==> src/rtl/tamagotchi_pkg.sv <==
// Shared constants for the Tamagotchi core: button front-end FSM encodings and timing defaults.
package tamagotchi_pkg;

   localparam int unsigned DEBOUNCE_CICLOS_DEF = 500000;   // 10 ms at 50 MHz
   localparam int unsigned JANELA_CICLOS_DEF   = 2500000;  // 50 ms at 50 MHz
   localparam int unsigned DEBOUNCE_CICLOS_SIM = 4;
   localparam int unsigned JANELA_CICLOS_SIM   = 8;

   localparam logic [2:0] EST_OCIOSO  = 3'd0;
   localparam logic [2:0] EST_ESPERA1 = 3'd1;
   localparam logic [2:0] EST_ESPERA2 = 3'd2;
   localparam logic [2:0] EST_EMITE   = 3'd3;
   localparam logic [2:0] EST_SOLTURA = 3'd4;

   typedef enum logic [2:0] {
      OCIOSO  = EST_OCIOSO,
      ESPERA1 = EST_ESPERA1,
      ESPERA2 = EST_ESPERA2,
      EMITE   = EST_EMITE,
      SOLTURA = EST_SOLTURA
   } estado_t;

   localparam logic [1:0] MASK_NADA  = 2'b00;
   localparam logic [1:0] MASK_B1    = 2'b01;
   localparam logic [1:0] MASK_B2    = 2'b10;
   localparam logic [1:0] MASK_AMBOS = 2'b11;

endpackage

==> src/rtl/debounce_botao.sv <==
// One push-button: two-flop synchronizer, stable-level debouncer and press-edge detector.
module debounce_botao
   import tamagotchi_pkg::*;
#(
   parameter int unsigned DEBOUNCE_CICLOS = DEBOUNCE_CICLOS_DEF
) (
   input  logic clk,
   input  logic rst,
   input  logic botao_n,
   output logic est,
   output logic press_c
);

   localparam int unsigned CW = $clog2(DEBOUNCE_CICLOS);

   if (DEBOUNCE_CICLOS < 2) begin : g_debounce_invalido
      $error("debounce_botao: DEBOUNCE_CICLOS must be >= 2");
   end

   logic          sync1_q, sync1_d;
   logic          sync2_q, sync2_d;
   logic          est_q, est_d;
   logic          est_prev_q, est_prev_d;
   logic [CW-1:0] cnt_q, cnt_d;

   // Accepted level only flips after DEBOUNCE_CICLOS consecutive disagreeing samples.
   always_comb begin
      sync1_d    = botao_n;
      sync2_d    = sync1_q;
      est_d      = est_q;
      est_prev_d = est_q;
      cnt_d      = '0;
      if ((!sync2_q) != est_q) begin
         if (cnt_q == CW'(DEBOUNCE_CICLOS - 1)) begin
            est_d = !est_q;
         end else begin
            cnt_d = cnt_q + CW'(1);
         end
      end
   end

   always_ff @(posedge clk) begin
      if (rst) begin
         sync1_q    <= 1'b1;
         sync2_q    <= 1'b1;
         est_q      <= 1'b0;
         est_prev_q <= 1'b0;
         cnt_q      <= '0;
      end else begin
         sync1_q    <= sync1_d;
         sync2_q    <= sync2_d;
         est_q      <= est_d;
         est_prev_q <= est_prev_d;
         cnt_q      <= cnt_d;
      end
   end

   assign est     = est_q;
   assign press_c = est_q & ~est_prev_q;

endmodule

==> src/rtl/tratador_botoes.sv <==
// Button front end: debounces both buttons and merges near-simultaneous presses
// into a single combined b1/b2 command pulse.
module tratador_botoes
   import tamagotchi_pkg::*;
#(
   parameter int unsigned DEBOUNCE_CICLOS = DEBOUNCE_CICLOS_DEF,
   parameter int unsigned JANELA_CICLOS   = JANELA_CICLOS_DEF
) (
   input  logic clk,
   input  logic rst,
   input  logic botao1_n,
   input  logic botao2_n,
   output logic b1,
   output logic b2
);

   localparam int unsigned TW = $clog2(JANELA_CICLOS);

   if (JANELA_CICLOS < 2) begin : g_janela_invalida
      $error("tratador_botoes: JANELA_CICLOS must be >= 2");
   end

   logic est1, est2;
   logic press1_c, press2_c;

   debounce_botao #(.DEBOUNCE_CICLOS(DEBOUNCE_CICLOS)) u_botao1 (
      .clk     (clk),
      .rst     (rst),
      .botao_n (botao1_n),
      .est     (est1),
      .press_c (press1_c)
   );

   debounce_botao #(.DEBOUNCE_CICLOS(DEBOUNCE_CICLOS)) u_botao2 (
      .clk     (clk),
      .rst     (rst),
      .botao_n (botao2_n),
      .est     (est2),
      .press_c (press2_c)
   );

   estado_t       estado_q, estado_d;
   logic [1:0]    mask_q, mask_d;
   logic [TW-1:0] timer_q, timer_d;
   logic          b1_q, b1_d;
   logic          b2_q, b2_d;

   // Combo FSM; the pulse registers follow the next state so b1/b2 are high exactly in EMITE.
   always_comb begin
      estado_d = estado_q;
      mask_d   = mask_q;
      timer_d  = '0;
      unique case (estado_q)
         OCIOSO: begin
            if (press1_c && press2_c) begin
               estado_d = EMITE;
               mask_d   = MASK_AMBOS;
            end else if (press1_c) begin
               estado_d = ESPERA1;
            end else if (press2_c) begin
               estado_d = ESPERA2;
            end
         end
         ESPERA1: begin
            if (press2_c) begin
               estado_d = EMITE;
               mask_d   = MASK_AMBOS;
            end else if (timer_q == TW'(JANELA_CICLOS - 1)) begin
               estado_d = EMITE;
               mask_d   = MASK_B1;
            end else begin
               timer_d = timer_q + TW'(1);
            end
         end
         ESPERA2: begin
            if (press1_c) begin
               estado_d = EMITE;
               mask_d   = MASK_AMBOS;
            end else if (timer_q == TW'(JANELA_CICLOS - 1)) begin
               estado_d = EMITE;
               mask_d   = MASK_B2;
            end else begin
               timer_d = timer_q + TW'(1);
            end
         end
         EMITE: begin
            estado_d = SOLTURA;
         end
         SOLTURA: begin
            if (!est1 && !est2) begin
               estado_d = OCIOSO;
               mask_d   = MASK_NADA;
            end
         end
         default: begin
            estado_d = OCIOSO;
            mask_d   = MASK_NADA;
         end
      endcase
      b1_d = (estado_d == EMITE) & mask_d[0];
      b2_d = (estado_d == EMITE) & mask_d[1];
   end

   always_ff @(posedge clk) begin
      if (rst) begin
         estado_q <= OCIOSO;
         mask_q   <= MASK_NADA;
         timer_q  <= '0;
         b1_q     <= 1'b0;
         b2_q     <= 1'b0;
      end else begin
         estado_q <= estado_d;
         mask_q   <= mask_d;
         timer_q  <= timer_d;
         b1_q     <= b1_d;
         b2_q     <= b2_d;
      end
   end

   assign b1 = b1_q;
   assign b2 = b2_q;

endmodule

==> config.mk <==
export PLATFORM = ihp-sg13g2
export DESIGN_NAME = tratador_botoes
export DESIGN_NICKNAME = d
export VERILOG_FILES = /design/src/rtl/tamagotchi_pkg.sv /design/src/rtl/debounce_botao.sv /design/src/rtl/tratador_botoes.sv
export SDC_FILE = /design/constraint.sdc
export NUM_CORES = 1
export LEC_CHECK = 0
export CORE_MARGIN = 20
export CORE_UTILIZATION = 55
export DETAILED_ROUTE_END_ITERATION = 16
export DONT_BUFFER_PORTS = 1
export GPL_ROUTABILITY_DRIVEN = 0
export PLACE_DENSITY = 0.74
export SLEW_MARGIN = 15
export SYNTH_ARGS = -nofsm -noshare
export SYNTH_HDL_FRONTEND = slang
export SYNTH_SLANG_ARGS = --single-unit
export TNS_END_PERCENT = 20
==> constraint.sdc <==
create_clock -name clk -period 2.3 [get_ports clk]
set_clock_uncertainty 0.2 [all_clocks]
set_input_delay 0.345 -clock clk [delete_from_list [all_inputs] [get_ports clk]]
set_output_delay 0.345 -clock clk [all_outputs]
set_load 0.005 [all_outputs]
* Word-level counts from Yosys, hierarchy flattened *
Index checks and enable logic that the tools add are counted.

cells by class
  add/sub/neg operators = 3
  equality and inequality tests = 10
  mux-type cells = 19
  bitwise gates (word level) = 8
  reductions and logical operators = 11

operators with widths
  cell                                                             number
  22-bit two-way mux                                               3
  22-bit case mux with 2 select lines                              1
  19-bit by 1-bit adder with 19-bit output, second input constant  2
  19-bit == test, second input constant                            2
  22-bit by 1-bit adder with 22-bit output, second input constant  1
  22-bit == test, second input constant                            1
  3-bit two-way mux                                                7
  3-bit case mux with 5 select lines                               1
  2-bit two-way mux                                                6
  2-bit case mux with 5 select lines                               1
  3-bit by 2-bit == test with 1-bit output, second input constant  3
  3-bit OR reduction                                               2
  1-bit AND                                                        4
  1-bit zero test                                                  4
  1-bit NOT                                                        4
  2-bit AND reduction                                              2
  3-bit by 1-bit == test with 1-bit output, second input constant  1
  3-bit == test, second input constant                             1
  3-bit zero test                                                  1
  1-bit logical AND                                                2
  1-bit inequality test                                            2

word-level totals
  register bits = 75
  input port bits = 4
  output and inout port bits = 2
  word-level logic and storage cells = 66

* Depth between registers and ports, before layout *
Gate-level depths: netlist of the first run.

  depth after elaboration = 8
  mapped depth = 7
  depth with buffers taken out = 6

* By module *
From an unflattened synthesis of the first run, not the netlist that was laid out.

unflattened totals
  cells, all modules = 396
  area total of the unflattened synthesis = 6914.6 um^2

by module, submodules not included
  module           instances  cells each  area an instance (um^2)  sequential area each (um^2)
  debounce_botao   2          118         2088.4                   1126.7
  tratador_botoes  1          160         2737.9                   1420.7

* Worst setup path before layout of the first run *
Ideal clock, no wire load.

  path kind = register to register
  from = register timer_q[0]
  to = register timer_q[21]
  data arrival time = 1.267 ns
  required time = 1.976 ns
  slack = 0.709 ns
  stages on the path, launching flop included = 7
  buffers on the path = 0
  clock period less this slack = 1.591 ns
  cell sequence = dfrbpq_1 and4_2 nand4_1 nor4_2 nand4_1 xnor2_1 nor2b_1

on the way
  longest elaborated chain between the ends = 4

ends and longest elaborated chain
  element                                                                            line                                          source
  start, declared                                                                    tratador_botoes.sv:44                         logic [TW-1:0] timer_q, timer_d;
  start signal, assigned                                                             tratador_botoes.sv:114                        timer_q <= timer_d;
  22-bit by 1-bit adder with 22-bit output / 22-bit == test (equally long branches)  n/a
  22-bit two-way mux *                                                               tratador_botoes.sv:68, tratador_botoes.sv:79
  22-bit two-way mux, on equally long branches                                       tratador_botoes.sv:76, tratador_botoes.sv:65
  22-bit case mux with 2 select lines *                                              tratador_botoes.sv:53                         unique case (estado_q)

Every way passes the cells marked *; elsewhere a longest branch is shown, timed or not.
A chain may end at the register's enable or synchronous reset.

==> results.json, run 1 <==
{
  "synth_top_cell_by_area": "dfrbpq_1",
  "worstPathMaxFanout": 8,
  "synthTopCellsByCount": "78 x nor2_1, 75 x dfrbpq_1, 32 x xnor2_1",
  "yosysWarnings": 1,
  "critPathBufInv": 3,
  "avgSynthCellArea_um2": 17.9,
  "path_delay_family": "buffers and inverters",
  "cp-startpoint": "rst",
  "hold_path.class": "flop to flop",
  "cp-end-kind": "flop",
  "cts_buffers": 17,
  "chipWidth_um": 149,
  "dpl-instance-area_mm2": 0.00700,
  "fin_cells": 462,
  "tightest_slew_ns": 0.340,
  "holdWs_ns": 0.0842,
  "rsz0062_at_grt": "false",
  "via_per_inst": 5.24,
  "crit_type": "primary input to flop",
  "worstPathRequired_ns": 2.30,
  "synth_cell_type_count": 30,
  "ff2ff_path_depth": 6,
  "syn_area_mm2": 0.00649,
  "slew_viol_final": 0,
  "hpwlAfterDp_mm": 5.87,
  "cp-start-kind": "primary input",
  "slowest_delay_ns": 0.37,
  "cts.clk_slew.worst_paths_ns": 0.03,
  "tns_ns": 0,
  "power_density_mw_per_mm2": 354,
  "grt_pass1_wl_mm": 13.7,
  "crit_arrival_ns": 1.78,
  "diodes": 0,
  "wl_metal4_um": 118,
  "synth_area_leaders": "dfrbpq_1 57%, nor2_1 8.7%, xnor2_1 7.2%, xor2_1 6.0%, nand3_1 2.4%",
  "initial_core_util": 0.568,
  "violations": "fanout limit",
  "die_h_um": 149,
  "critPathSlowestCell": "dlygate4sd3_1",
  "clock.fmax_ghz": 0.563,
  "synth-seq-cells": 75,
  "antenna_found_initial": 0,
  "dr.pass1.iters": 4,
  "ys.flop_type": "dfrbpq_1",
  "num_io_pins": 6,
  "vias": 2422,
  "grt_pass1_vias": 2499,
  "ir_worst_vdd_v": 0.00226,
  "wl_per_cell_um": 17.3,
  "crit_chain": "dlygate4sd3_1 > buf_1 > buf_1 > nor2_1 > nand2b_1 > or2_1 > nor2_1",
  "finalCritPeriodShare": 0.772,
  "cp.depth": 7,
  "drv_cap": 0,
  "drtAntennaViolNets": 0,
  "cts_tree": "done",
  "whs_path_depth": 1,
  "finalSetupViolCount": 0,
  "port-buffer-count": 0,
  "finalCoreUtilization": 0.655,
  "synth.most_common_cell": "nor2_1",
  "wl_metal2_mm": 4.56,
  "rows": 28,
  "syn_to_final_growth_pct": 15.4,
  "period_minus_slack_ns": 1.78,
  "clk_latency_ns": 0.33,
  "fillers": 547,
  "r2r_start": "timer_q[0]",
  "drive_above_1_share": 0.0433,
  "cts-root-buf": "buf_4",
  "clock_sinks": 75,
  "grt_max_degree": 17,
  "drv_fanout": 1,
  "post_cts_resized": 0,
  "routed.top_layer": "Metal4",
  "design_area_mm2": 0.00749,
  "synth.top_cell.area_share": 0.566,
  "synth_seq_area_share": 0.566,
  "drtIter0Drc": 144,
  "htree_levels": 4,
  "drc": 0,
  "clockBufferDepth": 2,
  "min_from": "u_botao2.sync1_q",
  "postSynthCellCount": 363,
  "gr-total-overflow": 0,
  "p_leak_nw": 281,
  "status": "finished with violations",
  "final_net_count": 463,
  "place_inst": 435,
  "nWellTaps": 0,
  "wl_metal3_mm": 3.31,
  "dieArea_mm2": 0.0221,
  "hold_violations": 0,
  "track_usage": 0.0541,
  "relSlewSlack": 0.864,
  "core_mm2": 0.0114,
  "drt_wl_total_mm": 7.99
}
## kinds of logic (layout without fill, tap and decap cells)
family / count (synthesis) / count (layout) / share of synthesized area
other cells: 1 / 75 / 0.00112
flops: 75 / 75 / 0.566
simple gates: 186 / 186 / 0.249
xor+xnor: 59 / 59 / 0.132
compound gates: 17 / 17 / 0.0271
buf+inv: 25 / 50 / 0.0249
## final cells by class
type / count / area, µm² / area share
Tie cell: 75 / 544 / 0.0727
Inverter: 15 / 81.6 / 0.0109
Clock inverter: 5 / 27.2 / 0.00364
Sequential cell: 75 / 3670 / 0.491
Multi-Input combinational cell: 262 / 2650 / 0.353
Timing Repair Buffer: 13 / 122 / 0.0162
Clock buffer: 17 / 392 / 0.0524
## cell usage in the layout (no fill, tap or decap), types with 2 or more instances in the layout
cell	Yosys	final
a21o_1	2	2
dfrbpq_1	75	75
nand4_1	10	10
and3_1	2	2
buf_8	0	16
nor3_1	10	10
nand3_1	17	17
o21ai_1	5	5
nand2b_1	8	8
nor4_1	9	9
inv_1	15	20
or4_1	2	2
a21oi_1	6	6
and2_1	6	6
and4_1	4	4
xor2_1	27	27
or2_1	5	5
nor2b_1	10	10
dlygate4sd3_1	0	3
xnor2_1	32	32
tiehi	1	75
a22oi_1	2	2
buf_1	6	10
a221oi_1	2	2
nor2_1	78	78
nand2_1	20	20
## flip-flops by register name, indices dropped and copies added, names as in the netlist
name                 count
u_botao2.sync1_q         1
u_botao2.sync2_q         1
u_botao2.est_prev_q      1
u_botao1.est             1
u_botao2.est             1
u_botao1.est_prev_q      1
mask_q                   2
estado_q                 3
u_botao2.cnt_q          19
u_botao1.sync2_q         1
u_botao1.sync1_q         1
b2                       1
u_botao1.cnt_q          19
timer_q                 22
b1                       1
## metrics by stage
| stage | worst slack [ns] | power [mW] |
|---|---|---|
| floorplan | 0.709 | 1.80 |
| global placement | 0.613 | 1.80 |
| detailed placement | 0.564 | 1.80 |
| CTS | 0.553 | 2.67 |
| global route | 0.368 | 2.73 |
| finish | 0.524 | 2.65 |
## layer usage
metal | up-vias | global-route usage
Metal1 | 1377 | -
Metal2 | 1012 | 0.144
Metal3 | 33 | 0.0802
Metal4 | 0 | 0
Metal5 | - | 0
## power breakdown
group | internal [mW] | switching (mW)
sequential | 1.76 | 0.00148
clock | 0.529 | 0.332
combinational | 0.00597 | 0.0214
## worst paths after layout
kind	to	slack [ns]
min	u_botao2.sync2_q	0.08
min reg2reg	u_botao2.sync2_q	0.08
max reg2reg	timer_q[21]	0.55
max	timer_q[7]	0.52
## timing repair
item | in CTS | in global routing
hold buffers | 3 | 0
setup buffers | 0 | 0
hold endpoints to repair | 17 | 0
No activity file was read; power rests on OpenSTA's default activity.
==> run 2: changes to the inputs <==
--- a/config.mk
+++ b/config.mk
@@ -5,6 +5,7 @@
 export SDC_FILE = /design/constraint.sdc
 export NUM_CORES = 1
 export LEC_CHECK = 0
+export ABC_AREA = 1
 export CORE_MARGIN = 20
 export CORE_UTILIZATION = 55
 export DETAILED_ROUTE_END_ITERATION = 16
==> constraint.sdc (replaced) <==
create_clock -name clk -period 1.73 [get_ports clk]
set_clock_uncertainty 0.2 [all_clocks]
set_input_delay 0.2595 -clock clk [delete_from_list [all_inputs] [get_ports clk]]
set_output_delay 0.2595 -clock clk [all_outputs]
set_load 0.005 [all_outputs]
==> results.json, run 2 <==
{
  "status": "finished with violations",
  "violations": "fanout limit, setup timing",
  "cpMostUsedCell": "nand2_2",
  "postSynthCellCount": 397,
  "fin_cells": 532,
  "drt_wl_total_mm": 8.41,
  "dieArea_mm2": 0.0216,
  "place_ws_ns": -0.0333,
  "synth-seq-cells": 75,
  "chipWidth_um": 147,
  "drv_cap": 0,
  "core_mm2": 0.0109,
  "metal2_usage": 0.145,
  "yosysWarnings": 1,
  "grt_pass1_wl_mm": 13.8,
  "ir_worst_vdd_v": 0.00726,
  "cts_buffers": 17,
  "layout_commonest_cell": "nor2_1",
  "pwr-share-seq": 0.665,
  "finalCritPeriodShare": 1.05,
  "p_leak_nw": 236,
  "slowest_delay_ns": 0.20,
  "ys.flop_type": "dfrbpq_1",
  "cts_tree": "done",
  "use_metal3": 0.0853,
  "synth_seq_area_share": 0.582,
  "crit_chain": "nand2_2 > nor2b_2 > nand2_2 > nor4_2 > nand2_2 > nor3_2 > nand2_2 > nor3_2 > nand2_2 > nor2_2 > nand2_2 > nor3_1 > nor2_1 > nor2b_1",
  "hold_path.class": "flop to flop",
  "setup_ws_ns": -0.0945,
  "drv_fanout": 1,
  "multi_input_area_mm2": 0.00232,
  "rsz0062_at_grt": "true",
  "antenna_found_initial": 0,
  "cp-start-kind": "flop",
  "power_mw": 3.53,
  "crit_arrival_ns": 1.84,
  "worstPathRequired_ns": 1.75,
  "initial_core_util": 0.580,
  "drtIter0Drc": 145,
  "gr-total-overflow": 0,
  "top_register": "timer_q",
  "p_comb_frac": 0.011,
  "cts-root-buf": "buf_4",
  "intPower_mw": 3.06,
  "synth_cell_type_count": 25,
  "synth_area_leaders": "dfrbpq_1 58%, nor2_1 10%, nor3_1 8.3%, inv_1 5.3%, nand2_1 3.0%",
  "hpwlAfterDp_mm": 6.20,
  "slew_viol_final": 0,
  "cp-end-kind": "flop",
  "top_usage_layer": "Metal2",
  "clock.fmax_ghz": 0.548,
  "htree_levels": 4,
  "clock_sinks": 75,
  "hold_violations": 0,
  "syn_area_mm2": 0.00631,
  "worstPathMaxFanout": 4,
  "finalCoreUtilization": 0.706,
  "synth.most_common_cell": "nor2_1",
  "crit_type": "flop to flop",
  "rrSetupSlack_ns": -0.09,
  "mostFrequentLayoutCells": "83 x nor2_1, 75 x tiehi, 71 x dfrbpq_1",
  "port-buffer-count": 0,
  "largest_reg_flops": 22,
  "reg_top3": "timer_q (22), u_botao1.cnt_q (19), u_botao2.cnt_q (19)",
  "power.net_switching_mw": 0.471,
  "swShare": 0.134,
  "diodes": 0,
  "num_io_pins": 6,
  "synth.top_cell.area_share": 0.582,
  "track_usage": 0.0557,
  "wl_per_cell_um": 15.8,
  "relSlewSlack": 0.920,
  "grt_pass1_vias": 2582,
  "grt_max_degree": 17,
  "drtAntennaViolNets": 0,
  "vias": 2720,
  "rows": 27,
  "drc": 0,
  "dr.pass1.iters": 4,
  "synthTopCellsByCount": "88 x nor2_1, 75 x dfrbpq_1, 61 x inv_1",
  "avgSynthCellArea_um2": 15.9,
  "cts.clk_slew.worst_paths_ns": 0.03,
  "power_density_mw_per_mm2": 460,
  "drive_above_1_share": 0.124,
  "clk_latency_ns": 0.33,
  "fillers": 502,
  "syn_to_final_growth_pct": 21.6,
  "metal4_usage": 0,
  "tightest_slew_ns": 0.201,
  "clockBufferDepth": 2,
  "period_minus_slack_ns": 1.82,
  "finalSetupViolCount": 6,
  "seq_area_mm2": 0.00368,
  "synth_top_cell_by_area": "dfrbpq_1",
  "final_net_count": 533,
  "die_h_um": 147,
  "nWellTaps": 0,
  "via_per_inst": 5.11,
  "place_inst": 499,
  "power_frac_clock": 0.325,
  "critPathSlowestCell": "dfrbpq_2"
}
-- run 2: cell types whose count changed after synthesis, moves of 6 or more --
cell     delta
inv_1      +46
nand2_1     +6
nand2_2     +6
nand3_1     -6
nand4_1     -6
nor2_1     +10
nor2b_1     -6
nor3_1     +48
nor3_2      +8
xnor2_1    -30
xor2_1     -27
-- run 2: path summary, 6_finish.rpt --
check	startpoint	end	cells after the start
worst max-delay path	u_botao2.cnt_q[0]	u_botao2.cnt_q[18]	14
worst min register to register	u_botao1.sync1_q	u_botao1.sync2_q	1
worst max register to register	u_botao2.cnt_q[0]	u_botao2.cnt_q[18]	14
worst min-delay path	u_botao1.sync1_q	u_botao1.sync2_q	1
-- run 2: critical path, delay by kind of cell (launching register included) --
family,cells,cell delay (ns)
DFF,1,0.20
and+or+nand+nor,14,1.31
-- run 2: cells by family after synthesis --
group,count (synthesis),synth area share
XOR/XNOR,2,0.00460
AO/OA/AOI/OAI,21,0.0316
buffers and inverters,67,0.0612
flip-flops,75,0.582
other,1,0.00115
AND/OR/NAND/NOR,231,0.319
-- run 2: layout make-up --
cell class / count / share of cell area
tie cells: 75 / 0.0709
flip-flops and latches: 75 / 0.480
clock buffers: 17 / 0.0511
multi-input cells: 254 / 0.302
clock inverters: 5 / 0.00355
inverters: 62 / 0.0461
repair buffers: 44 / 0.0468
-- run 2: per-layer routing --
layer | part of all wire | vias to the layer above | routed length (µm)
Metal2 | 0.57 | 1157 | 4820
Metal5 | 0 | - | 0
Metal4 | 0.016 | 0 | 136
Metal3 | 0.41 | 36 | 3450
Metal1 | - | 1527 | -
-- run 2: power by group through the flow --
stage	Combinational [mW]	Sequential, mW	Clock (mW)
2_1_floorplan	0.0265	2.37	0
3_3_place_gp	0.0282	2.37	0
3_5_place_dp	0.0286	2.37	0
4_1_cts	0.0344	2.34	1.17
5_1_grt	0.0451	2.34	1.23
6_report	0.0381	2.34	1.15
-- run 2: timing repair --
| action | CTS | global route |
|---|---|---|
| hold buffers | 3 | 0 |
| setup endpoints to repair | 9 | 17 |
| setup buffers | 1 | 6 |
| pin swaps | 0 | 15 |
| resized for setup | 4 | 20 |
| hold endpoints to repair | 16 | 0 |
-- run 2: stage by stage --
| step | area [µm²] | TNS (ns) | hold slack, ns |
|---|---|---|---|
| global placement | 7050 | -0.0968 | 0.0560 |
| global route | 7670 | -1.91 | 0.0809 |
| floorplan | 6850 | -0.373 | 0.0463 |
| detailed placement | 7050 | -0.133 | 0.0622 |
| finish | 7670 | -0.271 | 0.0686 |
| CTS | 7560 | -0.0744 | 0.0725 |
==> run 3: changes to the inputs <==
==> constraint.sdc (replaced) <==
create_clock -name clk -period 1.73 [get_ports clk]
set_clock_uncertainty 0.2 [all_clocks]
set_input_delay 0.0865 -clock clk [delete_from_list [all_inputs] [get_ports clk]]
set_output_delay 0.0865 -clock clk [all_outputs]
set_load 0.005 [all_outputs]
==> results.json, run 3 (synthesis gave the netlist of run 2 again) <==
{
  "num_io_pins": 6,
  "finalSetupViolCount": 6,
  "cts.clk_slew.worst_paths_ns": 0.03,
  "via_per_inst": 5.09,
  "finalCritPeriodShare": 1.05,
  "initial_core_util": 0.580,
  "hold_violations": 0,
  "clk_latency_ns": 0.33,
  "drive_above_1_share": 0.122,
  "syn_to_final_growth_pct": 21.8,
  "reg_top3": "timer_q (22), u_botao1.cnt_q (19), u_botao2.cnt_q (19)",
  "antenna_found_initial": 0,
  "crit_arrival_ns": 1.84,
  "place_ws_ns": -0.0333,
  "fillers": 502,
  "clock.fmax_ghz": 0.548,
  "cts_buffers": 17,
  "die_h_um": 147,
  "drv_fanout": 1,
  "power.net_switching_mw": 0.467,
  "status": "finished with violations",
  "holdWs_ns": 0.0261,
  "grt_max_degree": 17,
  "wl_metal3_mm": 3.45,
  "wl_per_cell_um": 15.8,
  "clockBufferDepth": 2,
  "drtAntennaViolNets": 0,
  "worstPathMaxFanout": 4,
  "drt_wl_total_mm": 8.44,
  "rsz0062_at_grt": "true",
  "clock_sinks": 75,
  "cp-end-kind": "flop",
  "wl_metal4_um": 152,
  "vias": 2715,
  "rows": 27,
  "intPower_mw": 3.06,
  "cp-start-kind": "flop",
  "hold_path.class": "primary input to flop",
  "dr.pass1.iters": 4,
  "drv_cap": 0,
  "cts_tree": "done",
  "grt_pass1_wl_mm": 13.8,
  "top_register": "timer_q",
  "setup_ws_ns": -0.0950,
  "port-buffer-count": 0,
  "tightest_slew_ns": 0.196,
  "power_density_mw_per_mm2": 458,
  "ir_worst_vdd_v": 0.00716,
  "chipWidth_um": 147,
  "violations": "fanout limit, setup timing",
  "period_minus_slack_ns": 1.82,
  "crit_type": "flop to flop",
  "final_net_count": 534,
  "swShare": 0.132,
  "hpwlAfterDp_mm": 6.20,
  "cts-root-buf": "buf_4",
  "relSlewSlack": 0.922,
  "layout_commonest_cell": "nor2_1",
  "p_leak_nw": 235,
  "seq_area_mm2": 0.00368,
  "multi_input_area_mm2": 0.00232,
  "drc": 0,
  "largest_reg_flops": 22,
  "drtIter0Drc": 115,
  "pwr-share-seq": 0.665,
  "htree_levels": 4,
  "gr-total-overflow": 0,
  "track_usage": 0.0557,
  "core_mm2": 0.0109,
  "power_frac_clock": 0.324,
  "grt_pass1_vias": 2582,
  "mostFrequentLayoutCells": "83 x nor2_1, 75 x tiehi, 71 x dfrbpq_1",
  "nWellTaps": 0,
  "diodes": 0,
  "p_comb_frac": 0.011,
  "dieArea_mm2": 0.0216,
  "slew_viol_final": 0,
  "wl_metal2_mm": 4.83,
  "power_mw": 3.52,
  "worstPathRequired_ns": 1.75
}
-- run 3: worst paths after layout --
kind / slack [ns] / cells after the start / endpoint / start
max: -0.09 / 14 / u_botao2.cnt_q[18] / u_botao2.cnt_q[0]
min: 0.03 / 2 / estado_q[0] / rst
max reg2reg: -0.09 / 14 / u_botao2.cnt_q[18] / u_botao2.cnt_q[0]
min reg2reg: 0.07 / 1 / u_botao1.sync2_q / u_botao1.sync1_q
-- run 3: power groups by stage --
stage	Combinational, mW	Clock [mW]	Sequential, mW
final	0.0393	1.14	2.34
after floorplan	0.0265	0	2.37
after detailed placement	0.0286	0	2.37
after CTS	0.0344	1.17	2.34
after global routing	0.0463	1.23	2.34
after global placement	0.0282	0	2.37
-- run 3: per-stage QoR --
step,instances,util,TNS (ns),cell area [µm²]
global placement,499,0.649,-0.0968,7050
global route,533,0.707,-1.91,7690
detailed placement,499,0.649,-0.133,7050
CTS,525,0.695,-0.0744,7560
finish,533,0.707,-0.260,7690
floorplan,471,-,-0.373,6850
-- run 3: routing by layer --
layer   GRT usage  vias to the layer above  part of all wire
Metal4          0                        0             0.018
Metal2      0.145                     1149              0.57
Metal3     0.0853                       39              0.41
Metal1          -                     1527                 -
Metal5          0                        -                 0
-- run 3: repair_timing --
item | in CTS | in global routing
setup buffers | 1 | 6
hold buffers | 3 | 1
setup endpoints to repair | 9 | 16
pin swaps | 0 | 15
resized for setup | 4 | 19
hold endpoints to repair | 38 | 1
-- run 3: layout make-up --
class	count	area share
Clock inverter	5	0.00354
Tie cell	75	0.0708
Sequential cell	75	0.479
Inverter	62	0.0458
Multi-Input combinational cell	254	0.301
Clock buffer	17	0.0510
Timing Repair Buffer	45	0.0488
-- run 3: worst max-delay path, stage by stage, from the launching register on --
cell and delay [ns]:
dfrbpq_2 0.20, nand2_2 0.06, nor2b_2 0.06, nand2_2 0.06
nor4_2 0.16, nand2_2 0.09, nor3_2 0.12, nand2_2 0.07
nor3_2 0.15, nand2_2 0.09, nor2_2 0.08, nand2_2 0.10
nor3_1 0.12, nor2_1 0.07, nor2b_1 0.08
